==> src/rtl/imm_defs.sv <==
// Shared encodings for the immediate assembler: extension modes and FSM states.
package imm_defs;

  localparam logic [1:0] MODE_SIGN  = 2'b00;
  localparam logic [1:0] MODE_ZERO  = 2'b01;
  localparam logic [1:0] MODE_UPPER = 2'b10;
  localparam logic [1:0] MODE_RSVD  = 2'b11;

  typedef enum logic [1:0] {
    S_IDLE  = 2'b00,
    S_ACCUM = 2'b01,
    S_OUT   = 2'b10
  } state_e;

endpackage

==> src/rtl/imm_ext_unit.sv <==
// Combinational extender: widens the low cnt*CHUNK_W bits of acc to OUT_W bits
// by sign, zero or upper placement. Reusable by the branch-offset path.
module imm_ext_unit
  import imm_defs::*;
#(
  parameter int CHUNK_W    = 8,
  parameter int MAX_CHUNKS = 2,
  parameter int OUT_W      = 16,
  localparam int ACC_W     = CHUNK_W * MAX_CHUNKS,
  localparam int CNT_W     = $clog2(MAX_CHUNKS + 1)
) (
  input  logic [ACC_W-1:0] acc,
  input  logic [CNT_W-1:0] cnt,
  input  logic [1:0]       mode,
  output logic [OUT_W-1:0] ext,
  output logic             rsvd
);

  int               n;
  logic [OUT_W-1:0] acc_w;
  logic [OUT_W-1:0] mask;
  logic [OUT_W-1:0] sign_bit;
  logic [OUT_W-1:0] val;

  always_comb begin
    n             = int'(cnt) * CHUNK_W;
    acc_w         = '0;
    acc_w[ACC_W-1:0] = acc;
    // mask selects the n valid bits; sign_bit is the MSB of that field
    mask          = (n == 0) ? '0 : ({OUT_W{1'b1}} >> (OUT_W - n));
    sign_bit      = (n == 0) ? '0 : (OUT_W'(1) << (n - 1));
    val           = acc_w & mask;
    rsvd          = (mode == MODE_RSVD);
    case (mode)
      MODE_SIGN:  ext = val | (((val & sign_bit) != '0) ? ~mask : '0);
      MODE_UPPER: ext = (n == 0) ? '0 : (val << (OUT_W - n));
      default:    ext = val;
    endcase
  end

endmodule

==> src/rtl/imm_builder.sv <==
// Sequential immediate assembler: collects MSB-first chunks, extends the result
// and presents it on a registered valid/ready output.
module imm_builder
  import imm_defs::*;
#(
  parameter int CHUNK_W    = 8,
  parameter int MAX_CHUNKS = 2,
  parameter int OUT_W      = 16
) (
  input  logic               clk,
  input  logic               reset,
  input  logic               in_valid,
  output logic               in_ready,
  input  logic [CHUNK_W-1:0] in_chunk,
  input  logic               in_last,
  input  logic [1:0]         in_mode,
  output logic               out_valid,
  input  logic               out_ready,
  output logic [OUT_W-1:0]   out_imm,
  output logic               out_err
);

  localparam int ACC_W = CHUNK_W * MAX_CHUNKS;
  localparam int CNT_W = $clog2(MAX_CHUNKS + 1);

  // Handshake: a transfer happens on a port in any cycle where its valid and
  // ready are both high; valid never depends on ready on the same port.
  state_e             state_q, state_d;
  logic [ACC_W-1:0]   acc_q, acc_d;
  logic [CNT_W-1:0]   cnt_q, cnt_d;
  logic [1:0]         mode_q, mode_d;
  logic [OUT_W-1:0]   out_imm_q, out_imm_d;
  logic               out_err_q, out_err_d;
  logic               accept;
  logic               first;
  logic               frame_end;
  logic [OUT_W-1:0]   ext;
  logic               rsvd;

  assign in_ready  = (state_q != S_OUT) || out_ready;
  assign accept    = in_valid && in_ready;
  assign first     = (state_q != S_ACCUM);
  assign out_valid = (state_q == S_OUT);
  assign out_imm   = out_imm_q;
  assign out_err   = out_err_q;

  // Next frame contents; the extender sees them so the result registers at frame end
  always_comb begin
    acc_d  = acc_q;
    cnt_d  = cnt_q;
    mode_d = mode_q;
    if (accept) begin
      if (first) begin
        acc_d  = ACC_W'(in_chunk);
        cnt_d  = CNT_W'(1);
        mode_d = in_mode;
      end else begin
        acc_d  = (acc_q << CHUNK_W) | ACC_W'(in_chunk);
        cnt_d  = cnt_q + 1'b1;
      end
    end
  end

  imm_ext_unit #(
    .CHUNK_W   (CHUNK_W),
    .MAX_CHUNKS(MAX_CHUNKS),
    .OUT_W     (OUT_W)
  ) u_ext (
    .acc (acc_d),
    .cnt (cnt_d),
    .mode(mode_d),
    .ext (ext),
    .rsvd(rsvd)
  );

  always_comb begin
    state_d   = state_q;
    out_imm_d = out_imm_q;
    out_err_d = out_err_q;
    frame_end = accept && (in_last || (cnt_d == CNT_W'(MAX_CHUNKS)));
    if (state_q == S_OUT && out_ready) state_d = S_IDLE;
    if (accept) begin
      if (frame_end) begin
        state_d   = S_OUT;
        out_imm_d = ext;
        out_err_d = rsvd || !in_last;
      end else begin
        state_d   = S_ACCUM;
      end
    end
  end

  always_ff @(posedge clk) begin
    if (reset) begin
      state_q   <= S_IDLE;
      acc_q     <= '0;
      cnt_q     <= '0;
      mode_q    <= MODE_SIGN;
      out_imm_q <= '0;
      out_err_q <= 1'b0;
    end else begin
      state_q   <= state_d;
      acc_q     <= acc_d;
      cnt_q     <= cnt_d;
      mode_q    <= mode_d;
      out_imm_q <= out_imm_d;
      out_err_q <= out_err_d;
    end
  end

endmodule

==> config.mk <==
export PLATFORM = ihp-sg13g2
export DESIGN_NAME = imm_builder
export DESIGN_NICKNAME = d
export VERILOG_FILES = /design/src/rtl/imm_defs.sv /design/src/rtl/imm_ext_unit.sv /design/src/rtl/imm_builder.sv
export SDC_FILE = /design/constraint.sdc
export NUM_CORES = 1
export LEC_CHECK = 0
export BUFFER_PORTS_ARGS = -buffer_cell sg13g2_buf_2
export CAP_MARGIN = 20
export CORE_MARGIN = 20
export CORE_UTILIZATION = 56
export CTS_CLUSTER_DIAMETER = 200
export DETAILED_ROUTE_END_ITERATION = 10
export PLACE_DENSITY = 0.88
export SYNTH_ARGS = -nofsm -noshare
export SYNTH_HDL_FRONTEND = slang
export SYNTH_SLANG_ARGS = --single-unit
export TNS_END_PERCENT = 100
==> constraint.sdc <==
create_clock -name clk -period 1.6 [get_ports clk]
set_input_delay 0.08 -clock clk [delete_from_list [all_inputs] [get_ports clk]]
set_output_delay 0.08 -clock clk [all_outputs]
set_load 0.005 [all_outputs]
==> flow_summary.ini, run 1 <==
[cells_and_area]
layout-drive-gt1-share_pct = 18.0
design.final.nets = 326
diodes_inserted = 0
final_cell_mix = 38 x sg13g2_dfrbpq_1, 38 x sg13g2_tiehi, 35 x sg13g2_buf_2
fillers = 304
area_growth_syn_to_layout_pct = 19.4

[detailed_routing]
wl_per_cell_um = 22.7
post-route-drc-count = 0
ant_nets = 0
detailedRoute.firstIterationViolations = 100
detail_route.vias_per_cell = 5.78
route.vias.total = 1799
finalWirelength_um = 7050
drt-pass1-iter-count = 4

[floorplanning]
pin_count = 34
dieHeight_um = 121
horiz_die_dim_um = 121
fp-row-count = 20
tap_cells = 0
core_area_um2 = 6100
initial_utilization_pct = 60.6
design.die.area_um2 = 14700

[setup_path]
crit_chain = buf_1 > or2_1 > a21oi_1 > or4_1 > nor3_2 > a22oi_1 > a221oi_1
crit_slowest_cell = sg13g2_or4_1
slowest_delay_ps = 260
worstSetupEndpointType = register
kind_of_critical_path = reg2reg
critical_path.reg2reg.startpoint = state_q[1]$_SDFFE_PP0P_
critPathMaxFanout = 7
r2r-end = out_imm[10]$_SDFFE_PP0P_
worst_r2r_path_depth = 7
cp_data_arrival_time_ps = 1560
r2r_setup_slack_ps = 100
crit_required_ps = 1660
cp-start-kind = register

[synthesis]
syn_inst = 221
netlist_area_um2 = 3690
yosys_warnings = 1
ys_ff_latch = 38
avgSynthCellArea_um2 = 16.7
synth_seq_area_share_pct = 50.4
netlist-cell-type-count = 31

[clocking]
cts_root_buf = sg13g2_buf_4
tritoncts_buffers = 9
tritoncts = done
total_of_hold_buffers_inserted_after_clock_tree_synthesis = 0
post_cts_resize_count = 0
h_tree_levels = 3
cts_post_setup_buffers_inserted = 0
cts.reportedPaths.clkPinSlew_ps = 40
cts_buffer_depth = 2
cts.sink_count = 38
clk_latency_ps = 220

[power]
power.density_nw_per_um2 = 457
internal_portion_of_total_power_mw = 1.65
combinationalPowerShare_pct = 11.5
seqPwrFrac_pct = 67.9
power.net_switching_mw = 0.364
p_leak_nw = 123
vdd_ir_drop_max_mv = 5.48
share_of_total_power_consumed_by_net_switching_pct = 18.1
clock_power_share_pct = 20.6

[sta]
final_setup_margin_ps = 101
rsz0062_at_grt = no
finalSetupViolCount = 0
final-max-slew-violation-count = 0
drv_fanout = 0
fin_tns_setup_ps = 0
timing.slew.headroom_pct = 87.6
final_critical_path_required_period_ps = 1500
hold_viol = 0
finClkSkew_ps = 4.47
worst_pin_slew_ps = 310
finalCritPeriodShare_pct = 93.7
fmax_achieved_ghz = 0.667

[grt]
grt.total_usage_pct = 6.96
global_route_wire_length_before_repair_um = 11100
grt_max_degree = 9
first_global_vias = 1866
globalRouteOverflowTotal = 0
antenna_found_initial = 0

[placement]
count_of_port_buffers_added_during_placement = 33
finalWeightedCongestion = 0.487
pre_cts_ws_ps = 125
hpwlAfterDp_um = 5670

[worst_hold_path]
hold-path-cell-count = 2
holdPathEnd = mode_q[0]$_SDFF_PP0_
min_path_type = in2reg
hold_start = reset

[run_status]
status = finished, final reports clean

[run]
max_cap_violations = 0
-- through the flow --
| stage | utilization (%) | hold slack, ps | std cells | total power, mW | cell area (um2) |
|---|---|---|---|---|---|
| 2_1_floorplan | - | 241 | 258 | 1.53 | 3960 |
| 3_3_place_gp | 69.5 | 271 | 296 | 1.59 | 4230 |
| 3_5_place_dp | 69.5 | 275 | 296 | 1.60 | 4230 |
| 4_1_cts | 71.8 | 43.6 | 307 | 2.02 | 4380 |
| 5_1_grt | 72.3 | 36.3 | 311 | 2.09 | 4410 |
| 6_report | 72.3 | 51.8 | 311 | 2.01 | 4410 |
-- worst max-delay path by stage --
stage | start | endpoint
after floorplan | state_q[1]$_SDFFE_PP0P_ | out_imm[10]$_SDFFE_PP0P_
after global placement | state_q[1]$_SDFFE_PP0P_ | out_imm[6]$_SDFFE_PP0P_
after detailed placement | state_q[1]$_SDFFE_PP0P_ | out_imm[11]$_SDFFE_PP0P_
after CTS | state_q[1]$_SDFFE_PP0P_ | out_imm[11]$_SDFFE_PP0P_
after global routing | state_q[0]$_SDFFE_PP0P_ | out_imm[10]$_SDFFE_PP0P_
final | state_q[1]$_SDFFE_PP0P_ | out_imm[10]$_SDFFE_PP0P_
-- cell families after synthesis --
| family | share of synthesized area (%) |
|---|---|
| AOI/OAI and AO/OA | 18.0 |
| buffers and inverters | 6.88 |
| DFF | 50.4 |
| muxes | 3.93 |
| other | 0.197 |
| and+or+nand+nor | 20.6 |
-- area by class of cell --
| cell class | count | area, um2 | area share [%] |
|---|---|---|---|
| clock inverters | 2 | 10.9 | 0.247 |
| flip-flops and latches | 38 | 1860 | 42.2 |
| multi-input cells | 152 | 1570 | 35.6 |
| repair buffers | 55 | 463 | 10.5 |
| inverters | 17 | 96.2 | 2.18 |
| tie cells | 38 | 276 | 6.26 |
| clock buffers | 9 | 131 | 2.96 |
-- routing by layer --
metal	GRT usage, %	routed length (um)	up-vias
Metal3	11.0	3160	49
Metal5	0	4	-
Metal4	0	204	2
Metal1	-	-	955
Metal2	17.6	3670	793
-- worst max-delay path, delay by kind of cell, from the launching register on --
kind	cells	cell delay, ps
AOI/OAI and AO/OA	3	380
buffers and inverters	1	140
and+or+nand+nor	3	590
DFF	1	250
-- Yosys cell counts, drive strengths merged --
master / n / area [um2]
a21oi: 16 / 151
o21ai: 19 / 172
or4: 1 / 14.5
or2: 3 / 27.2
a21o: 2 / 25.4
mux2: 8 / 145
nor2b: 9 / 88.9
tiehi: 1 / 7.26
nor2: 22 / 163
a221oi: 9 / 131
nand3b: 3 / 38.1
a22oi: 17 / 184
nor4: 6 / 98.0
inv: 17 / 96.2
and2: 4 / 36.3
nand2: 13 / 94.3
nand2b: 5 / 56.2
buf: 13 / 158
nand3: 8 / 72.6
dfrbpq: 38 / 1860
nor3: 7 / 70.8
-- power groups by stage --
| stage | registers, mW | clock network [mW] | logic, mW |
|---|---|---|---|
| final | 1.37 | 0.415 | 0.231 |
| after global routing | 1.37 | 0.463 | 0.256 |
| after CTS | 1.37 | 0.427 | 0.223 |
| after detailed placement | 1.38 | 0 | 0.222 |
| after global placement | 1.38 | 0 | 0.216 |
| after floorplan | 1.37 | 0 | 0.160 |
-- state kept, by name (all words and copies together), names as in the netlist --
signal   cells
out_err      1
acc_q       15
mode_q       2
out_imm     16
state_q      2
cnt_q        2
Note: power is estimated with default switching activity, not from simulation.
==> run 2, diff against run 1 <==
- RECOVER_POWER: not set -> 50
==> run 2 against run 1 <==
Against the previous run:
- flip-flop and latch count is the same
- sequential power is essentially flat
- maximum frequency grew 0.42%
- total power shrank 0.29%
- critical path depth is the same
- core utilization shrank 0.74 points
- register-to-register slack is essentially flat
- first-iteration DRC count shrank 7.0%
- wire length shrank 0.40%
- critical path type unchanged
==> flow_summary.ini, run 2 (same netlist as run 1, synthesis figures left out) <==
[floorplanning]
tap_cells = 0
dieHeight_um = 121
horiz_die_dim_um = 121
fp-row-count = 20
core_area_um2 = 6100
initial_utilization_pct = 60.6
design.die.area_um2 = 14700
pin_count = 34

[power]
power.density_nw_per_um2 = 460
seqPwrFrac_pct = 68.1
p_leak_nw = 122
vdd_ir_drop_max_mv = 5.52
combinationalPowerShare_pct = 11.1
internal_portion_of_total_power_mw = 1.64
power.net_switching_mw = 0.364
clock_power_share_pct = 20.8
share_of_total_power_consumed_by_net_switching_pct = 18.1
fin_total_pwr_mw = 2.01

[detailed_routing]
detail_route.vias_per_cell = 5.83
finalWirelength_um = 7020
drt-pass1-iter-count = 4
route.vias.total = 1812
highest-signal-layer = Metal5
wl_metal4_um = 212
post-route-drc-count = 0
wirelength_metal2_um = 3660
detailedRoute.firstIterationViolations = 93
wl_per_cell_um = 22.6
ant_nets = 0
detailroute.wirelength.metal3_um = 3140

[cells_and_area]
layout.cells.most_common = sg13g2_buf_1
final-instance-count-excl-fill = 311
fillers = 319
layout-drive-gt1-share_pct = 11.6
diodes_inserted = 0
area_growth_syn_to_layout_pct = 18.1
design.final.nets = 326
final_cell_mix = 39 x sg13g2_buf_1, 38 x sg13g2_dfrbpq_1, 38 x sg13g2_tiehi
largest_register_ffs = 16

[sta]
finalCritPeriodShare_pct = 93.3
fin_tns_setup_ps = 0
fmax_achieved_ghz = 0.670
drv_fanout = 0
final-max-slew-violation-count = 0
rsz0062_at_grt = no
final_critical_path_required_period_ps = 1490
hold_viol = 0
finClkSkew_ps = 4.55
worst_pin_slew_ps = 310
finalSetupViolCount = 0
timing.slew.headroom_pct = 87.6

[setup_path]
worst-path-buf-inv = 1
critPathMaxFanout = 7
cp_data_arrival_time_ps = 1560
kind_of_critical_path = reg2reg
slowest_delay_ps = 260
worstSetupEndpointType = register
crit_required_ps = 1670
critical_path.top_delay_family = simple AND/OR/NAND/NOR gates
crit_chain = buf_1 > or2_1 > a21oi_1 > or4_1 > nor3_2 > a22oi_1 > a221oi_1
cp-start-kind = register
crit_slowest_cell = sg13g2_or4_1

[placement]
finalWeightedCongestion = 0.487
count_of_port_buffers_added_during_placement = 33
hpwlAfterDp_um = 5670
post-place-cells = 296

[clocking]
cts.reportedPaths.clkPinSlew_ps = 40
h_tree_levels = 3
tritoncts_buffers = 9
total_of_hold_buffers_inserted_after_clock_tree_synthesis = 0
cts_buffer_depth = 2
cts.sink_count = 38
cts_post_setup_buffers_inserted = 0
cts_root_buf = sg13g2_buf_4
tritoncts = done
post_cts_resize_count = 0
clk_latency_ps = 220

[grt]
antenna_found_initial = 0
globalRouteOverflowTotal = 0
global_route_wire_length_before_repair_um = 11100
first_global_vias = 1866
grt_max_degree = 9
grt.total_usage_pct = 6.96

[run_status]
status = finished, final reports clean

[run]
max_cap_violations = 0

[worst_hold_path]
min_path_type = in2reg
==> run 2: cell count changes in the layout (fill, tap and decap cells not counted) <==
cell and change:
sg13g2_nor4_2 -1, sg13g2_buf_1 +19, sg13g2_nor4_1 +1, sg13g2_buf_2 -19
==> run 2: cell type report <==
cell class | count | area, um2 | share of cell area, %
tie cells | 38 | 276 | 6.32
clock inverters | 2 | 10.9 | 0.250
flip-flops and latches | 38 | 1860 | 42.7
inverters | 17 | 96.2 | 2.20
repair buffers | 55 | 428 | 9.82
multi-input cells | 152 | 1560 | 35.7
clock buffers | 9 | 131 | 3.00
==> run 2: final timing paths <==
check | cells past startpoint | end | slack, ps | startpoint
setup / recovery | 7 | out_imm[10]$_SDFFE_PP0P_ | 110 | state_q[1]$_SDFFE_PP0P_
hold / removal | 2 | mode_q[0]$_SDFF_PP0_ | 50 | reset
setup reg to reg | 7 | out_imm[10]$_SDFFE_PP0P_ | 110 | state_q[1]$_SDFFE_PP0P_
hold reg to reg | 2 | out_imm[4]$_SDFFE_PP0P_ | 290 | out_imm[4]$_SDFFE_PP0P_
==> run 2: per-stage QoR <==
step	setup WS [ps]	instance area (um2)	utilization (%)	hold slack, ps
6_report	107	4360	71.5	49.1
5_1_grt	6.45	4360	71.5	36.3
4_1_cts	121	4380	71.8	43.6
3_5_place_dp	125	4230	69.5	275
3_3_place_gp	198	4230	69.5	271
2_1_floorplan	411	3960	-	241
==> run 2: metal layers <==
metal,track usage [%],up-vias
Metal3,11.0,51
Metal1,-,955
Metal4,0,2
Metal2,17.6,804
Metal5,0,-
==> run 2: power by group through the flow <==
stage	combinational, mW	clock [mW]	sequential [mW]
after global placement	0.216	0	1.38
final	0.224	0.418	1.37
after CTS	0.223	0.427	1.37
after floorplan	0.160	0	1.37
after global routing	0.250	0.463	1.37
after detailed placement	0.222	0	1.38
==> run 3, diff against run 2 <==
- CORE_UTILIZATION: 56 -> 58
- PLACE_DENSITY: 0.88 -> 0.9
- SKIP_CTS_REPAIR_TIMING: not set -> 1
- clock period: 1.6 -> 1.72 ns (I/O delays scaled with it)
==> run 3 against run 2 <==
Against the previous run:
- sequential power fell by 7%
- sequential share of layout area is 0.39 points higher
- largest power group unchanged
- non-clock buffer count decreased by 4
- critical path type unchanged
- clock power fell by 5.3%
==> flow_summary.ini, run 3 (same netlist as run 1, synthesis figures left out) <==
[detailed_routing]
ant_nets = 0
post-route-drc-count = 0
finalWirelength_um = 7020
wl_per_cell_um = 22.9
route.vias.total = 1860
detailedRoute.firstIterationViolations = 99
drt-pass1-iter-count = 4
detail_route.vias_per_cell = 6.06

[cells_and_area]
largest_register_ffs = 16
design.final.nets = 322
layout-drive-gt1-share_pct = 11.1
area_growth_syn_to_layout_pct = 17.1
final_core_utilization_pct = 72.2
diodes_inserted = 0
final_cell_mix = 38 x sg13g2_dfrbpq_1, 38 x sg13g2_tiehi, 35 x sg13g2_buf_1

[clocking]
h_tree_levels = 3
cts_buffer_depth = 2
clk_latency_ps = 230
cts_root_buf = sg13g2_buf_4
cts.sink_count = 38
tritoncts = done
tritoncts_buffers = 9
cts.reportedPaths.clkPinSlew_ps = 40

[sta]
final-max-slew-violation-count = 0
hold_viol = 0
fmax_achieved_ghz = 0.635
timing.slew.headroom_pct = 85.6
rsz0062_at_grt = no
drv_fanout = 0
fin_tns_setup_ps = 0
finalCritPeriodShare_pct = 91.6
finalSetupViolCount = 0
final_critical_path_required_period_ps = 1580
finClkSkew_ps = 9.18
worst_pin_slew_ps = 360

[setup_path]
crit_slowest_cell = sg13g2_dfrbpq_1
worst-path-stages = 7
cp_common_cell = sg13g2_buf_1
crit_chain = buf_1 > nor2b_1 > and2_1 > buf_1 > buf_1 > a22oi_1 > a221oi_1
worst-path-buf-inv = 3
cp-start-kind = register
cp_data_arrival_time_ps = 1660
slowest_delay_ps = 270
crit_required_ps = 1800
kind_of_critical_path = reg2reg
critPathMaxFanout = 8
worst_r2r_path_depth = 7
critical_path.top_delay_family = buffers and inverters
worstSetupEndpointType = register

[worst_hold_path]
min_path_type = in2reg
hold-path-cell-count = 2

[floorplanning]
dieHeight_um = 120
horiz_die_dim_um = 120
core_area_um2 = 5990
design.die.area_um2 = 14300
initial_utilization_pct = 61.7
pin_count = 34
tap_cells = 0
fp-row-count = 20

[placement]
finalWeightedCongestion = 0.502
hpwlAfterDp_um = 5690
count_of_port_buffers_added_during_placement = 33

[power]
p_leak_nw = 126
power.density_nw_per_um2 = 433
vdd_ir_drop_max_mv = 2.50

[grt]
globalRouteOverflowTotal = 0
grt.total_usage_pct = 7.24
antenna_found_initial = 0
first_global_vias = 1923
grt_max_degree = 9
global_route_wire_length_before_repair_um = 11400

[run_status]
status = finished, final reports clean

[run]
max_cap_violations = 0
[run 3: cell types whose count changed in the layout (fill, tap and decap cells not counted)]
cell | previous run | this run
sg13g2_a21oi_1 | 15 | 16
sg13g2_a21oi_2 | 1 | 0
sg13g2_buf_1 | 39 | 35
sg13g2_nand2b_1 | 3 | 4
sg13g2_nand2b_2 | 2 | 1
[run 3: where the power goes]
group / switching (mW) / internal, mW
sequential: 0.0226 / 1.25
combinational: 0.123 / 0.0812
clock: 0.201 / 0.195
[run 3: final timing paths]
path                                            endpoint  slack [ps]               startpoint
worst max-delay path            out_imm[11]$_SDFFE_PP0P_         140  state_q[0]$_SDFFE_PP0P_
worst min-delay path                 acc_q[0]$_SDFF_PP0_          20                    reset
worst min register to register   out_imm[7]$_SDFFE_PP0P_         290  out_imm[7]$_SDFFE_PP0P_
worst max register to register  out_imm[11]$_SDFFE_PP0P_         140  state_q[0]$_SDFFE_PP0P_
[run 3: final cells by class]
class | count | area [um2]
Tie cell | 38 | 276
Clock buffer | 9 | 131
Inverter | 17 | 96.2
Timing Repair Buffer | 51 | 399
Fill cell | 273 | 1670
Clock inverter | 2 | 10.9
Multi-Input combinational cell | 152 | 1550
Sequential cell | 38 | 1860
[run 3: through the flow]
step                      worst slack [ps]  hold slack (ps)  power, mW  std cells  instance area (um2)
final                                  145             19.8       1.87        307                 4320
after global routing                  34.5             16.9       1.94        307                 4320
after CTS                              173             23.6       1.88        307                 4380
after detailed placement               189              259       1.49        296                 4230
after global placement                 232              253       1.48        296                 4230
after floorplan                        531              247       1.43        258                 3960
[run 3: layer usage]
metal	wire, um	track usage [%]	share of wire, %
Metal5	0	0	0
Metal3	3240	11.5	46
Metal4	324	0.169	4.6
Metal2	3450	18.2	49
[run 3: worst reg2reg max path: stages, from the launching register on]
cell             delay [ps]
sg13g2_dfrbpq_1         270
sg13g2_buf_1            140
sg13g2_nor2b_1          220
sg13g2_and2_1           200
sg13g2_buf_1            160
sg13g2_buf_1            190
sg13g2_a22oi_1           90
sg13g2_a221oi_1         160
